===== src/rtl/line_pkg.sv =====
// line_pkg: shared state, edge and direction types for line_sweeper.
// Build option: LINE_SWEEP_DWELL_EN adds the S_HOLD dwell state.
package line_pkg;

   typedef enum logic [2:0] {
      S_IDLE,
      S_DRAW,
      S_DRAW_WAIT,
`ifdef LINE_SWEEP_DWELL_EN
      S_HOLD,
`endif
      S_ERASE,
      S_ERASE_WAIT,
      S_STEP
   } sweep_state_t;

   // TOP: endpoint A lies on y=0. RIGHT: endpoint A lies on x=SCREEN_W-1.
   typedef enum logic {
      EDGE_TOP   = 1'b0,
      EDGE_RIGHT = 1'b1
   } edge_t;

   typedef logic sweep_dir_t;
   localparam sweep_dir_t CW  = 1'b0;
   localparam sweep_dir_t CCW = 1'b1;

endpackage


===== src/rtl/sweep_stepper.sv =====
// sweep_stepper: combinational next position of endpoint A along the
// top/right half-perimeter, with edge tracking and wrap detection.
// Sums and differences are formed one bit wider than the coordinates so
// clamping never sees an overflowed or underflowed value.
module sweep_stepper
   import line_pkg::*;
#(
   parameter int COORD_W  = 11,
   parameter int SCREEN_W = 640,
   parameter int SCREEN_H = 480,
   parameter int STEP     = 1
) (
   input  logic [COORD_W-1:0] x0,
   input  logic [COORD_W-1:0] y0,
   input  edge_t              cur_edge,
   input  sweep_dir_t         dir,
   output logic [COORD_W-1:0] nx0,
   output logic [COORD_W-1:0] ny0,
   output edge_t              next_edge,
   output logic               wrap
);

   localparam logic [COORD_W:0] STEP_E = (COORD_W+1)'(STEP);
   localparam logic [COORD_W:0] MAX_X  = (COORD_W+1)'(SCREEN_W - 1);
   localparam logic [COORD_W:0] MAX_Y  = (COORD_W+1)'(SCREEN_H - 1);

   logic [COORD_W:0] x_ext, y_ext;
   logic [COORD_W:0] x_inc, y_inc, x_dec, y_dec;

   assign x_ext = {1'b0, x0};
   assign y_ext = {1'b0, y0};
   assign x_inc = x_ext + STEP_E;
   assign y_inc = y_ext + STEP_E;
   assign x_dec = x_ext - STEP_E;
   assign y_dec = y_ext - STEP_E;

   // Advance one step in the requested direction, clamping at corners.
   always_comb begin
      nx0       = x0;
      ny0       = y0;
      next_edge = cur_edge;
      wrap      = 1'b0;
      if (dir == CW) begin
         if (cur_edge == EDGE_TOP) begin
            if (x_inc >= MAX_X) begin
               nx0       = MAX_X[COORD_W-1:0];
               next_edge = EDGE_RIGHT;
            end else begin
               nx0 = x_inc[COORD_W-1:0];
            end
         end else if (y_ext == MAX_Y) begin
            nx0       = '0;
            ny0       = '0;
            next_edge = EDGE_TOP;
            wrap      = 1'b1;
         end else if (y_inc >= MAX_Y) begin
            ny0 = MAX_Y[COORD_W-1:0];
         end else begin
            ny0 = y_inc[COORD_W-1:0];
         end
      end else begin
         if (cur_edge == EDGE_RIGHT) begin
            // Sign bit set means the subtraction went below zero.
            if (y_dec[COORD_W] || (y_dec == '0)) begin
               ny0       = '0;
               next_edge = EDGE_TOP;
            end else begin
               ny0 = y_dec[COORD_W-1:0];
            end
         end else if (x_ext == '0) begin
            nx0       = MAX_X[COORD_W-1:0];
            ny0       = MAX_Y[COORD_W-1:0];
            next_edge = EDGE_RIGHT;
            wrap      = 1'b1;
         end else if (x_dec[COORD_W]) begin
            nx0 = '0;
         end else begin
            nx0 = x_dec[COORD_W-1:0];
         end
      end
   end

endmodule


===== src/rtl/line_sweeper.sv =====
// line_sweeper: draw / erase / advance sequencer for a line through the
// screen centre, handshaking with line_drawer via start/done.
// Build option: LINE_SWEEP_DWELL_EN inserts S_HOLD (HOLD_CYCLES dwell)
// between draw completion and erase start.
module line_sweeper
   import line_pkg::*;
#(
   parameter int COORD_W     = 11,
   parameter int SCREEN_W    = 640,
   parameter int SCREEN_H    = 480,
   parameter int STEP        = 1,
   parameter int HOLD_CYCLES = 0
) (
   input  logic               clk,
   input  logic               reset,
   input  logic               enable,
   input  logic               dir,
   input  logic               done,
   output logic               start,
   output logic [COORD_W-1:0] x0,
   output logic [COORD_W-1:0] y0,
   output logic [COORD_W-1:0] x1,
   output logic [COORD_W-1:0] y1,
   output logic               pixel_color,
   output logic               sweep_wrap
);

   localparam logic [COORD_W-1:0] MAX_X = COORD_W'(SCREEN_W - 1);
   localparam logic [COORD_W-1:0] MAX_Y = COORD_W'(SCREEN_H - 1);

   // Reject parameter sets the stepper cannot honour.
   if (STEP < 1 || STEP >= SCREEN_W || STEP >= SCREEN_H || HOLD_CYCLES < 0) begin : g_bad_params
      $error("line_sweeper: invalid STEP or HOLD_CYCLES");
   end

   sweep_state_t       state, next_state;
   edge_t              cur_edge, step_edge;
   logic [COORD_W-1:0] step_x0, step_y0;
   logic               step_wrap;

   sweep_stepper #(
      .COORD_W  (COORD_W),
      .SCREEN_W (SCREEN_W),
      .SCREEN_H (SCREEN_H),
      .STEP     (STEP)
   ) u_stepper (
      .x0        (x0),
      .y0        (y0),
      .cur_edge  (cur_edge),
      .dir       (dir),
      .nx0       (step_x0),
      .ny0       (step_y0),
      .next_edge (step_edge),
      .wrap      (step_wrap)
   );

`ifdef LINE_SWEEP_DWELL_EN
   localparam int HOLD_W = (HOLD_CYCLES > 0) ? $clog2(HOLD_CYCLES + 1) : 1;
   localparam logic [HOLD_W-1:0] HOLD_LAST = HOLD_W'(HOLD_CYCLES);

   logic [HOLD_W-1:0] hold_cnt;

   // Dwell counter: runs 0..HOLD_CYCLES while in S_HOLD, else parked at 0.
   always_ff @(posedge clk or negedge reset) begin
      if (!reset) begin
         hold_cnt <= '0;
      end else if (state == S_HOLD && hold_cnt != HOLD_LAST) begin
         hold_cnt <= hold_cnt + 1'b1;
      end else begin
         hold_cnt <= '0;
      end
   end
`endif

   // FSM state register.
   always_ff @(posedge clk or negedge reset) begin
      if (!reset) begin
         state <= S_IDLE;
      end else begin
         state <= next_state;
      end
   end

   // Next-state logic; done only matters in the two WAIT states.
   always_comb begin
      next_state = state;
      case (state)
         S_IDLE:       if (enable) next_state = S_DRAW;
         S_DRAW:       next_state = S_DRAW_WAIT;
`ifdef LINE_SWEEP_DWELL_EN
         S_DRAW_WAIT:  if (done) next_state = S_HOLD;
         S_HOLD:       if (hold_cnt == HOLD_LAST) next_state = S_ERASE;
`else
         S_DRAW_WAIT:  if (done) next_state = S_ERASE;
`endif
         S_ERASE:      next_state = S_ERASE_WAIT;
         S_ERASE_WAIT: if (done) next_state = S_STEP;
         S_STEP:       next_state = enable ? S_DRAW : S_IDLE;
         default:      next_state = S_IDLE;
      endcase
   end

   // start/pixel_color are registered from next_state so they line up with
   // the S_DRAW / S_ERASE cycle; colour then holds until the next request.
   always_ff @(posedge clk or negedge reset) begin
      if (!reset) begin
         start       <= 1'b0;
         pixel_color <= 1'b0;
      end else begin
         start <= (next_state == S_DRAW) || (next_state == S_ERASE);
         if (next_state == S_DRAW) begin
            pixel_color <= 1'b1;
         end else if (next_state == S_ERASE) begin
            pixel_color <= 1'b0;
         end
      end
   end

   // Position registers: A, its mirror B and the edge update only in S_STEP.
   always_ff @(posedge clk or negedge reset) begin
      if (!reset) begin
         x0         <= '0;
         y0         <= '0;
         x1         <= MAX_X;
         y1         <= MAX_Y;
         cur_edge   <= EDGE_TOP;
         sweep_wrap <= 1'b0;
      end else begin
         sweep_wrap <= 1'b0;
         if (state == S_STEP) begin
            x0         <= step_x0;
            y0         <= step_y0;
            x1         <= MAX_X - step_x0;
            y1         <= MAX_Y - step_y0;
            cur_edge   <= step_edge;
            sweep_wrap <= step_wrap;
         end
      end
   end

endmodule

===== config.mk =====
export PLATFORM = ihp-sg13g2
export DESIGN_NAME = line_sweeper
export DESIGN_NICKNAME = d
export VERILOG_FILES = /design/src/rtl/line_pkg.sv /design/src/rtl/sweep_stepper.sv /design/src/rtl/line_sweeper.sv
export SDC_FILE = /design/constraint.sdc
export NUM_CORES = 1
export LEC_CHECK = 0
export BUFFER_PORTS_ARGS = -buffer_cell sg13g2_buf_2
export CORE_MARGIN = 20
export CORE_UTILIZATION = 45
export DETAILED_ROUTE_END_ITERATION = 6
export MAX_ROUTING_LAYER = Metal4
export PLACE_DENSITY_LB_ADDON = 0.2
export SYNTH_ARGS = -nofsm -noshare
export SYNTH_HDL_FRONTEND = slang
export SYNTH_SLANG_ARGS = --single-unit

===== constraint.sdc =====
create_clock -name clk -period 4.5 [get_ports clk]
set_clock_uncertainty 0.05 [all_clocks]
set_input_delay 0.225 -clock clk [delete_from_list [all_inputs] [get_ports clk]]
set_output_delay 0.225 -clock clk [all_outputs]
set_load 0.05 [all_outputs]

# Word level (Yosys, flattened, before mapping)

Index checks and enable logic that the tools add are counted.

Memories kept: 0
Bits in registers: 51
Output and inout bits: 47
ROM bits: 0
Memory bits (writable): 0
Latch bits: 0

Order comparisons: 2
Shift operators: 0
Add/sub/neg operators: 6
Multipliers: 0
Bitwise logic cells: 0
Reductions and logical operators: 6
Div/mod/pow operators: 0
Multiplexer cells: 33
Equality and inequality tests: 8

Operators by type and width:

| cell                                                                | count |
|---|---|
| 2-to-1 mux 11 bit                                                   | 14 |
| adder 11 x 1 -> 12 bit, second input constant                       | 2 |
| zero test 12 bit                                                    | 2 |
| subtractor 11 x 1 -> 12 bit, second input constant                  | 2 |
| case mux 3 bit (6 select lines)                                     | 1 |
| 2-to-1 mux 1 bit                                                    | 15 |
| greater-or-equal comparator 12 x 10 -> 1 bit, second input constant | 1 |
| greater-or-equal comparator 12 x 9 -> 1 bit, second input constant  | 1 |
| equality test 11 x 9 -> 1 bit, second input constant                | 1 |
| subtractor 10 x 11 -> 11 bit, first input constant                  | 1 |
| subtractor 9 x 11 -> 11 bit, first input constant                   | 1 |
| equality test 3 x 2 -> 1 bit, second input constant                 | 3 |
| 2-to-1 mux 3 bit                                                    | 3 |
| equality test 3 x 1 -> 1 bit, second input constant                 | 2 |
| equality test 3 bit, second input constant                          | 2 |
| zero test 3 bit                                                     | 1 |
| logical OR 1 bit                                                    | 2 |
| nonzero test 2 bit                                                  | 1 |

# Logic depth before layout (Yosys ltp)

Gate-level depths: netlist of the first run.

Depth after elaboration: 7
Depth in mapped cells: 11
Mapped depth without buffers: 7

# By module

A second synthesis of the first run with hierarchy kept.

Cells, all modules: 427
Area, all modules: 6360.9 um2

By module, submodules not included:

| module        | times used | cells each | seq. area each (um2) | area each (um2) |
|---|---|---|---|---|
| line_sweeper  | 1          | 184        | 2400.5               | 3766.6 |
| sweep_stepper | 1          | 243        | 0.0                  | 2594.3 |

# Worst setup path before layout of the first run

Ideal clock, no wire load.

Kind: register -> register
Start: reg y0[3]
End: reg y1[7]
Buffers on the path: 4
Data arrival time: 1604 ps
Slack: 2724 ps
Clock period less this slack: 1776 ps
Stages on the path, launching flop included: 12
Cells stage by stage: dfrbpq_1 -> buf_8 -> and4_1 -> buf_2 -> nand4_1 -> buf_4 -> and2_1 -> buf_4 -> a221oi_1 -> nor3_1 -> xnor2_1 -> mux2_1

Word-level cells in the longest chain between the ends: 7
Elaborated cells between the ends (all ways): 14

RTL lines:

| what                                                                            | RTL line                                 | text |
|---|---|---|
| start: declaration                                                              | line_sweeper.sv:21                       | `output logic [COORD_W-1:0] y0,` |
| start signal: assignment                                                        | line_sweeper.sv:132                      | `y0 <= step_y0;` |
| adder 11 x 1 -> 12 bit or subtractor 11 x 1 -> 12 bit (tied branches)           | sweep_stepper.sv:33, sweep_stepper.sv:35 |  |
| greater-or-equal comparator 12 x 9 -> 1 bit or zero test 12 bit (tied branches) | sweep_stepper.sv:56, sweep_stepper.sv:64 |  |
| 2-to-1 mux 11 bit or logical OR 1 bit (tied branches)                           | sweep_stepper.sv:56, sweep_stepper.sv:64 |  |
| 2-to-1 mux 11 bit (on tied branches)                                            | sweep_stepper.sv:51, sweep_stepper.sv:64 |  |
| 2-to-1 mux 11 bit (on tied branches)                                            | sweep_stepper.sv:44, sweep_stepper.sv:62 |  |
| 2-to-1 mux 11 bit (*)                                                           | sweep_stepper.sv:43                      | `if (dir == CW) begin` |
| subtractor 9 x 11 -> 11 bit (*)                                                 | line_sweeper.sv:134                      | `y1 <= MAX_Y - step_y0;` |
| end signal: assignment                                                          | line_sweeper.sv:134                      |  |
| end: declaration                                                                | line_sweeper.sv:23                       | `output logic [COORD_W-1:0] y1,` |

Mark *: on every way between the ends. The rest lies on a longest branch, timed or not.
A chain may end at the register's enable or synchronous reset.

# Worst setup path in the final report of the first run

Start: reg y0[2]
End: reg y1[7]

The elaborated chain is that of the path after synthesis.

==> results.ini, run 1 <==
[worst_setup_path]
r2r_slack_ns=2.49
critical_path.startpoint=y0[2]
cp-endpoint=y1[7]
critPathMaxFanout=8
setup.worst_path.class=flip-flop to flip-flop
required_ns=4.56
cp-start-kind=flip-flop
rr_endpoint=y1[7]
r2r_cells=7
end_kind=flip-flop
worst_r2r_startpoint=y0[2]
worst_ep_arrival_time_ns=2.07

[synth]
postSynth.topFlopCell=sg13g2_dfrbpq_1
netlist.area_leader.share_pct=35.7
synth.cell_area_sq_um=6730
synth_seq_area_share_pct=35.7
number_of_nets_in_the_synthesized_netlist=466
yosysWarningCount=1
syn_inst=461
post_synth.cell_area_avg_sq_um=14.6
synth.distinct_cells=45
synthTopCellsByArea=sg13g2_dfrbpq_1 36%, sg13g2_o21ai_1 6.6%, sg13g2_nand2_1 4.4%
synth_seq_cells=49
synth.largest_area_cell=sg13g2_dfrbpq_1

[timing]
final.period_utilization_pct=44.7
drv_slew=0
fin_hold_ws_ns=0.153
rsz0062_at_grt=false
max_slew.worst_pin.slew_ns=0.432
setup_viol_count_final=0
number_of_max_fanout_violations_in_the_final_report=0
maxSlewHeadroom_pct=82.8
setup_tns_ns=0
final_hold_violation_count=0
layout_min_cycle_time_ns=2.01
max_freq_ghz=0.497

[grt]
grt_overflow_total=0
globalRouteTotalUtil_pct=10.1
global_route_wire_length_before_repair_um=22200
grt_pass1_vias=3585
pin_count_of_the_biggest_net_entering_global_routing=9
grt_antenna_before_repair=0

[drt]
drt_antenna_net_count=0
detail_route.iter0.violations=259
routed_wl_um=13700
route.vias.total=3483
drt-wirelength-per-cell_um=26.1
vias_per_cell=6.65
detail_route.drc_violations=0
dr.pass1.iters=4

[floorplanning]
coreArea_sq_um=14300
initial_utilization_pct=47.1
die-area_sq_um=26300
num_tap_cells=0
chipHeight_um=162
std_cell_rows=31
io-pin-count=52
die-width_um=162

[clocking]
clock_transition_at_the_registers_of_the_reported_paths_ns=0.05
deepest_level_of_the_cts_h_tree=3
clock_tree.buffer_depth=2
cts-buffers-inserted=9
root_buffer=sg13g2_buf_4
number_of_gates_given_a_new_drive_strength_after_cts=0
cts_num_sinks=49
insertion_delay_to_the_later_sink_of_the_worst_skew_pair_ns=0.23
postCtsSetupBuffers=0
cts-hold-fix-buffers=0
cts_tree=built

[final_layout]
final_common_cell=sg13g2_buf_2
fin_nets=524
layout-drive-gt1-share_pct=16.0
number_of_inserted_diodes=0
area_growth_syn_to_layout_pct=2.43
layout.filler_cells=920
layout.cells.most_common_list=51 x sg13g2_buf_2, 49 x sg13g2_o21ai_1, 49 x sg13g2_dfrbpq_1, 44 x sg13g2_buf_1, 42 x sg13g2_inv_1

[place]
portBuffers=51
gp_congestion=0.605
post-dp-hpwl_um=10800

[status]
outcome=complete, no violations

[power]
max-vdd-ir-drop_uv=3930
power.leakage_nw=481
p_per_area_nw_per_um2=329

[worst_hold_path]
min-delay-path-class=input pin to async pin

[run]
maxCapViolations=0

[worst min-delay path by stage]
stage                     startpoint  slack (ns)     endpoint
after floorplan                y1[6]        0.21        y1[6]
after global placement         x1[8]        0.22        x1[8]
after detailed placement       x1[9]        0.23        x1[9]
after CTS                      reset        0.14  pixel_color
after global routing           reset        0.13  pixel_color
final                          reset        0.15  pixel_color
[report_power, final]
group          internal (W)  switching (W)
registers          0.000839       0.000109
logic              0.000364       0.000771
clock network     0.0000786       0.000103
[registers in the layout, indices dropped and copies added, names as in the netlist]
| signal | flops |
|---|---|
| y1 | 10 |
| pixel_color | 1 |
| cur_edge | 1 |
| state | 3 |
| sweep_wrap | 1 |
| y0 | 11 |
| x0 | 11 |
| x1 | 10 |
| start | 1 |
[synthesized netlist by cell type (12+ instances only)]
library cell,n
sg13g2_a21o_1,17
sg13g2_a21oi_1,31
sg13g2_a221oi_1,12
sg13g2_a22oi_1,14
sg13g2_buf_1,20
sg13g2_buf_8,12
sg13g2_dfrbpq_1,49
sg13g2_inv_1,35
sg13g2_nand2_1,41
sg13g2_nand3_1,25
sg13g2_nand4_1,15
sg13g2_nor2_1,29
sg13g2_nor3_1,17
sg13g2_o21ai_1,49
[per-stage QoR]
| step | power, W | setup WS, ns | utilization (%) | instance area (sq um) | instances |
|---|---|---|---|---|---|
| detailed placement | 0.00210 | 2.56 | 47.1 | 6720 | 508 |
| global route | 0.00242 | 2.35 | 48.2 | 6890 | 524 |
| CTS | 0.00229 | 2.52 | 48.2 | 6890 | 524 |
| finish | 0.00226 | 2.49 | 48.2 | 6890 | 524 |
| global placement | 0.00208 | 2.62 | 47.1 | 6720 | 508 |
| floorplan | 0.00197 | 2.72 | - | 6730 | 461 |
[metal layers]
metal | vias up | global-route usage, % | routed length (um)
Metal3 | 112 | 11.5 | 6380
Metal1 | 1773 | - | -
Metal2 | 1598 | 18.3 | 6680
Metal4 | 0 | 0 | 619
Metal5 | - | - | 0
[critical path, stage by stage, from the launching register on]
cell and delay (ns):
sg13g2_dfrbpq_1 0.26, sg13g2_and4_1 0.26, sg13g2_nand4_1 0.33, sg13g2_and2_1 0.26, sg13g2_a221oi_1 0.35, sg13g2_nor3_1 0.13, sg13g2_xnor2_1 0.12, sg13g2_mux2_1 0.13
[logic make-up after synthesis]
group,count (synthesis),share of synthesized area [%]
AOI/OAI and AO/OA,125,19.3
xor gates and xnor gates,10,2.16
buffers and inverters,85,15.0
DFF,49,35.7
muxes,5,1.70
and+or+nand+nor,187,26.2
[final cells by class]
type,count,area [sq um],area share [%]
clock buffers,9,131,1.90
clock inverters,7,38.1,0.553
inverters,37,220,3.19
multi-input cells,327,3320,48.2
flip-flops and latches,49,2400,34.8
repair buffers,95,782,11.3
Note: power is estimated with default switching activity, not from simulation.
==> run 2: changes to the inputs <==
- clock period: 4.5 -> 1.65 ns (I/O delays scaled with it)
==> results.ini, run 2 (synthesized netlist as in run 1, its figures left out) <==
[status]
outcome=complete, no violations

[drt]
drt-wirelength-per-cell_um=25.2  ; -3.4%
detail_route.iter0.violations=263  ; +1.5%
drt_antenna_net_count=0  ; unchanged
wirelength_metal2_um=7030  ; +5.2%
metal3_routed_length_um=6860  ; +7.4%
route.vias.total=3713  ; +6.6%
vias_per_cell=6.46  ; -2.9%
routed_wl_um=14500  ; +6.0%
wl_metal4_um=624  ; +0.81%
dr.pass1.iters=4  ; unchanged
detail_route.drc_violations=0  ; unchanged

[final_layout]
ff_latch_area_sq_um=2430  ; +1.1%
design_area_sq_um=7370  ; +6.9%
layout.filler_cells=856  ; -7.0%
area_growth_syn_to_layout_pct=9.52
area_of_the_multi_input_gates_sq_um=3350  ; +0.76%
number_of_inserted_diodes=0  ; unchanged
fin_nets=575  ; +9.7%
instances_no_fill=575  ; +9.7%
layout-drive-gt1-share_pct=22.3  ; +6.2 points
layout.cells.most_common_list=72 x sg13g2_buf_2, 72 x sg13g2_buf_1, 49 x sg13g2_o21ai_1, 42 x sg13g2_inv_1, 41 x sg13g2_nand2_1
largest_registers=x0 (11), y0 (11)

[floorplanning]
coreArea_sq_um=14300  ; unchanged
io-pin-count=52  ; unchanged
die-area_sq_um=26300  ; unchanged
chipHeight_um=162  ; unchanged
num_tap_cells=0  ; unchanged
initial_utilization_pct=47.1  ; unchanged
std_cell_rows=31  ; unchanged
die-width_um=162  ; unchanged

[timing]
max_freq_ghz=0.647  ; +30%
drv_slew=0  ; unchanged
maxSlewHeadroom_pct=87.6  ; +4.8 points
setup_viol_count_final=0  ; unchanged
final_hold_violation_count=0  ; unchanged
layout_min_cycle_time_ns=1.55  ; -0.464 ns
final.period_utilization_pct=93.7  ; +49 points
rsz0062_at_grt=false
max_slew.worst_pin.slew_ns=0.312  ; -0.120 ns
number_of_max_fanout_violations_in_the_final_report=0  ; unchanged
fin_hold_ws_ns=0.0451  ; -0.108 ns

[worst_setup_path]
r2r_slack_ns=0.10  ; -2.39 ns
dominant_delay_contributor_by_cell_family_on_the_critical_path=simple AND/OR/NAND/NOR gates
r2r_cells=9  ; +2
setup.worst_path.class=flip-flop to flip-flop
cp-start-kind=flip-flop
worst_ep_arrival_time_ns=1.62  ; -0.45 ns
buffer_and_inverter_count_on_the_worst_path=3  ; +3
cp_slowest_stage_delay_ns=0.23  ; -0.12 ns
rr_endpoint=x1[10]
crit_path_top_delay_cell=sg13g2_dfrbpq_2
crit_path_frequent_cell=sg13g2_nand4_1
path_depth=9  ; +2
critPathMaxFanout=7  ; -1
end_kind=flip-flop
required_ns=1.72  ; -2.84 ns
timing.critical_path.cells=and4_1 > nand4_1 > buf_2 > buf_1 > a22oi_1 > mux4_1 > buf_1 > nand4_1 > nand4_1
worst_r2r_startpoint=y0[2]

[clocking]
cts_num_sinks=49  ; unchanged
root_buffer=sg13g2_buf_4
cts-buffers-inserted=9  ; unchanged
insertion_delay_to_the_later_sink_of_the_worst_skew_pair_ns=0.24  ; about the same
clock_tree.buffer_depth=2  ; unchanged
clock_transition_at_the_registers_of_the_reported_paths_ns=0.05  ; about the same
deepest_level_of_the_cts_h_tree=3  ; unchanged
cts_tree=built

[power]
max-vdd-ir-drop_uv=15900  ; +300%
p_per_area_nw_per_um2=876  ; +170%
finalPower_w=0.00646  ; +190%
power.leakage_nw=465  ; -3.3%

[grt]
globalRouteTotalUtil_pct=10.6  ; +0.48 points
grt_overflow_total=0  ; unchanged
pin_count_of_the_biggest_net_entering_global_routing=9  ; unchanged
grt_pass1_vias=3697  ; +3.1%
grt_antenna_before_repair=0  ; unchanged
global_route_wire_length_before_repair_um=23200  ; +4.4%

[worst_hold_path]
min-delay-path-class=input pin to async pin

[place]
gp_congestion=0.628  ; +3.8%
portBuffers=51  ; unchanged
dp.cells=546  ; +7.5%
post-dp-hpwl_um=11400  ; +4.6%
detailed_place.area_sq_um=7030  ; +4.6%

[run]
maxCapViolations=0  ; unchanged

[run 2: routing by layer]
metal   global-route usage [%]  vias to the layer above  part of all wire, %
Metal4                       0                        0                  4.3
Metal1                       -                     1874                    -
Metal5                       -                        -                    0
Metal3                    12.5                      120                   47
Metal2                    18.5                     1719                   48
[run 2: how the worst max path moves through the flow]
stage,end,startpoint,slack (ns)
finish,x1[10],y0[2],0.10
global route,x1[8],x0[3],0.001
CTS,y1[8],y0[4],0.05
detailed placement,y1[8],y0[4],0.07
global placement,y1[9],y0[4],0.05
floorplan,y1[7],y0[3],-0.008
[run 2: cell type report]
class | instances | area share [%]
multi-input cells | 327 | 45.4
flip-flops and latches | 49 | 32.9
repair buffers | 146 | 16.4
inverters | 37 | 2.98
clock buffers | 9 | 1.77
clock inverters | 7 | 0.517
[run 2: timing repair]
item / 4_1_cts / 5_1_grt
hold endpoints to repair: 1 / 0
setup endpoints to repair: 0 / 27
setup buffers: 0 / 12
resized for setup: 0 / 20
hold buffers: 1 / 0
[run 2: report_power, final]
group | internal (W) | switching, W
clock network | 0.000214 | 0.000291
registers | 0.00232 | 0.000251
logic | 0.00113 | 0.00225
total | 0.00366 | 0.00279
[run 2: worst register-to-register path, delay by kind of cell, from the launching register on]
kind / cells / stage delay (ns)
AOI/OAI and AO/OA: 1 / 0.10
buffers and inverters: 3 / 0.34
DFF: 1 / 0.23
muxes: 1 / 0.20
and+or+nand+nor: 4 / 0.50
[run 2: through the flow]
stage / util [%] / setup WS (ns) / setup TNS (ns)
2_1_floorplan: - / -0.00816 / -0.00816
3_3_place_gp: 49.2 / 0.0472 / 0
3_5_place_dp: 49.2 / 0.0686 / 0
4_1_cts: 50.5 / 0.0451 / 0
5_1_grt: 51.6 / 0.00112 / 0
6_report: 51.6 / 0.104 / 0
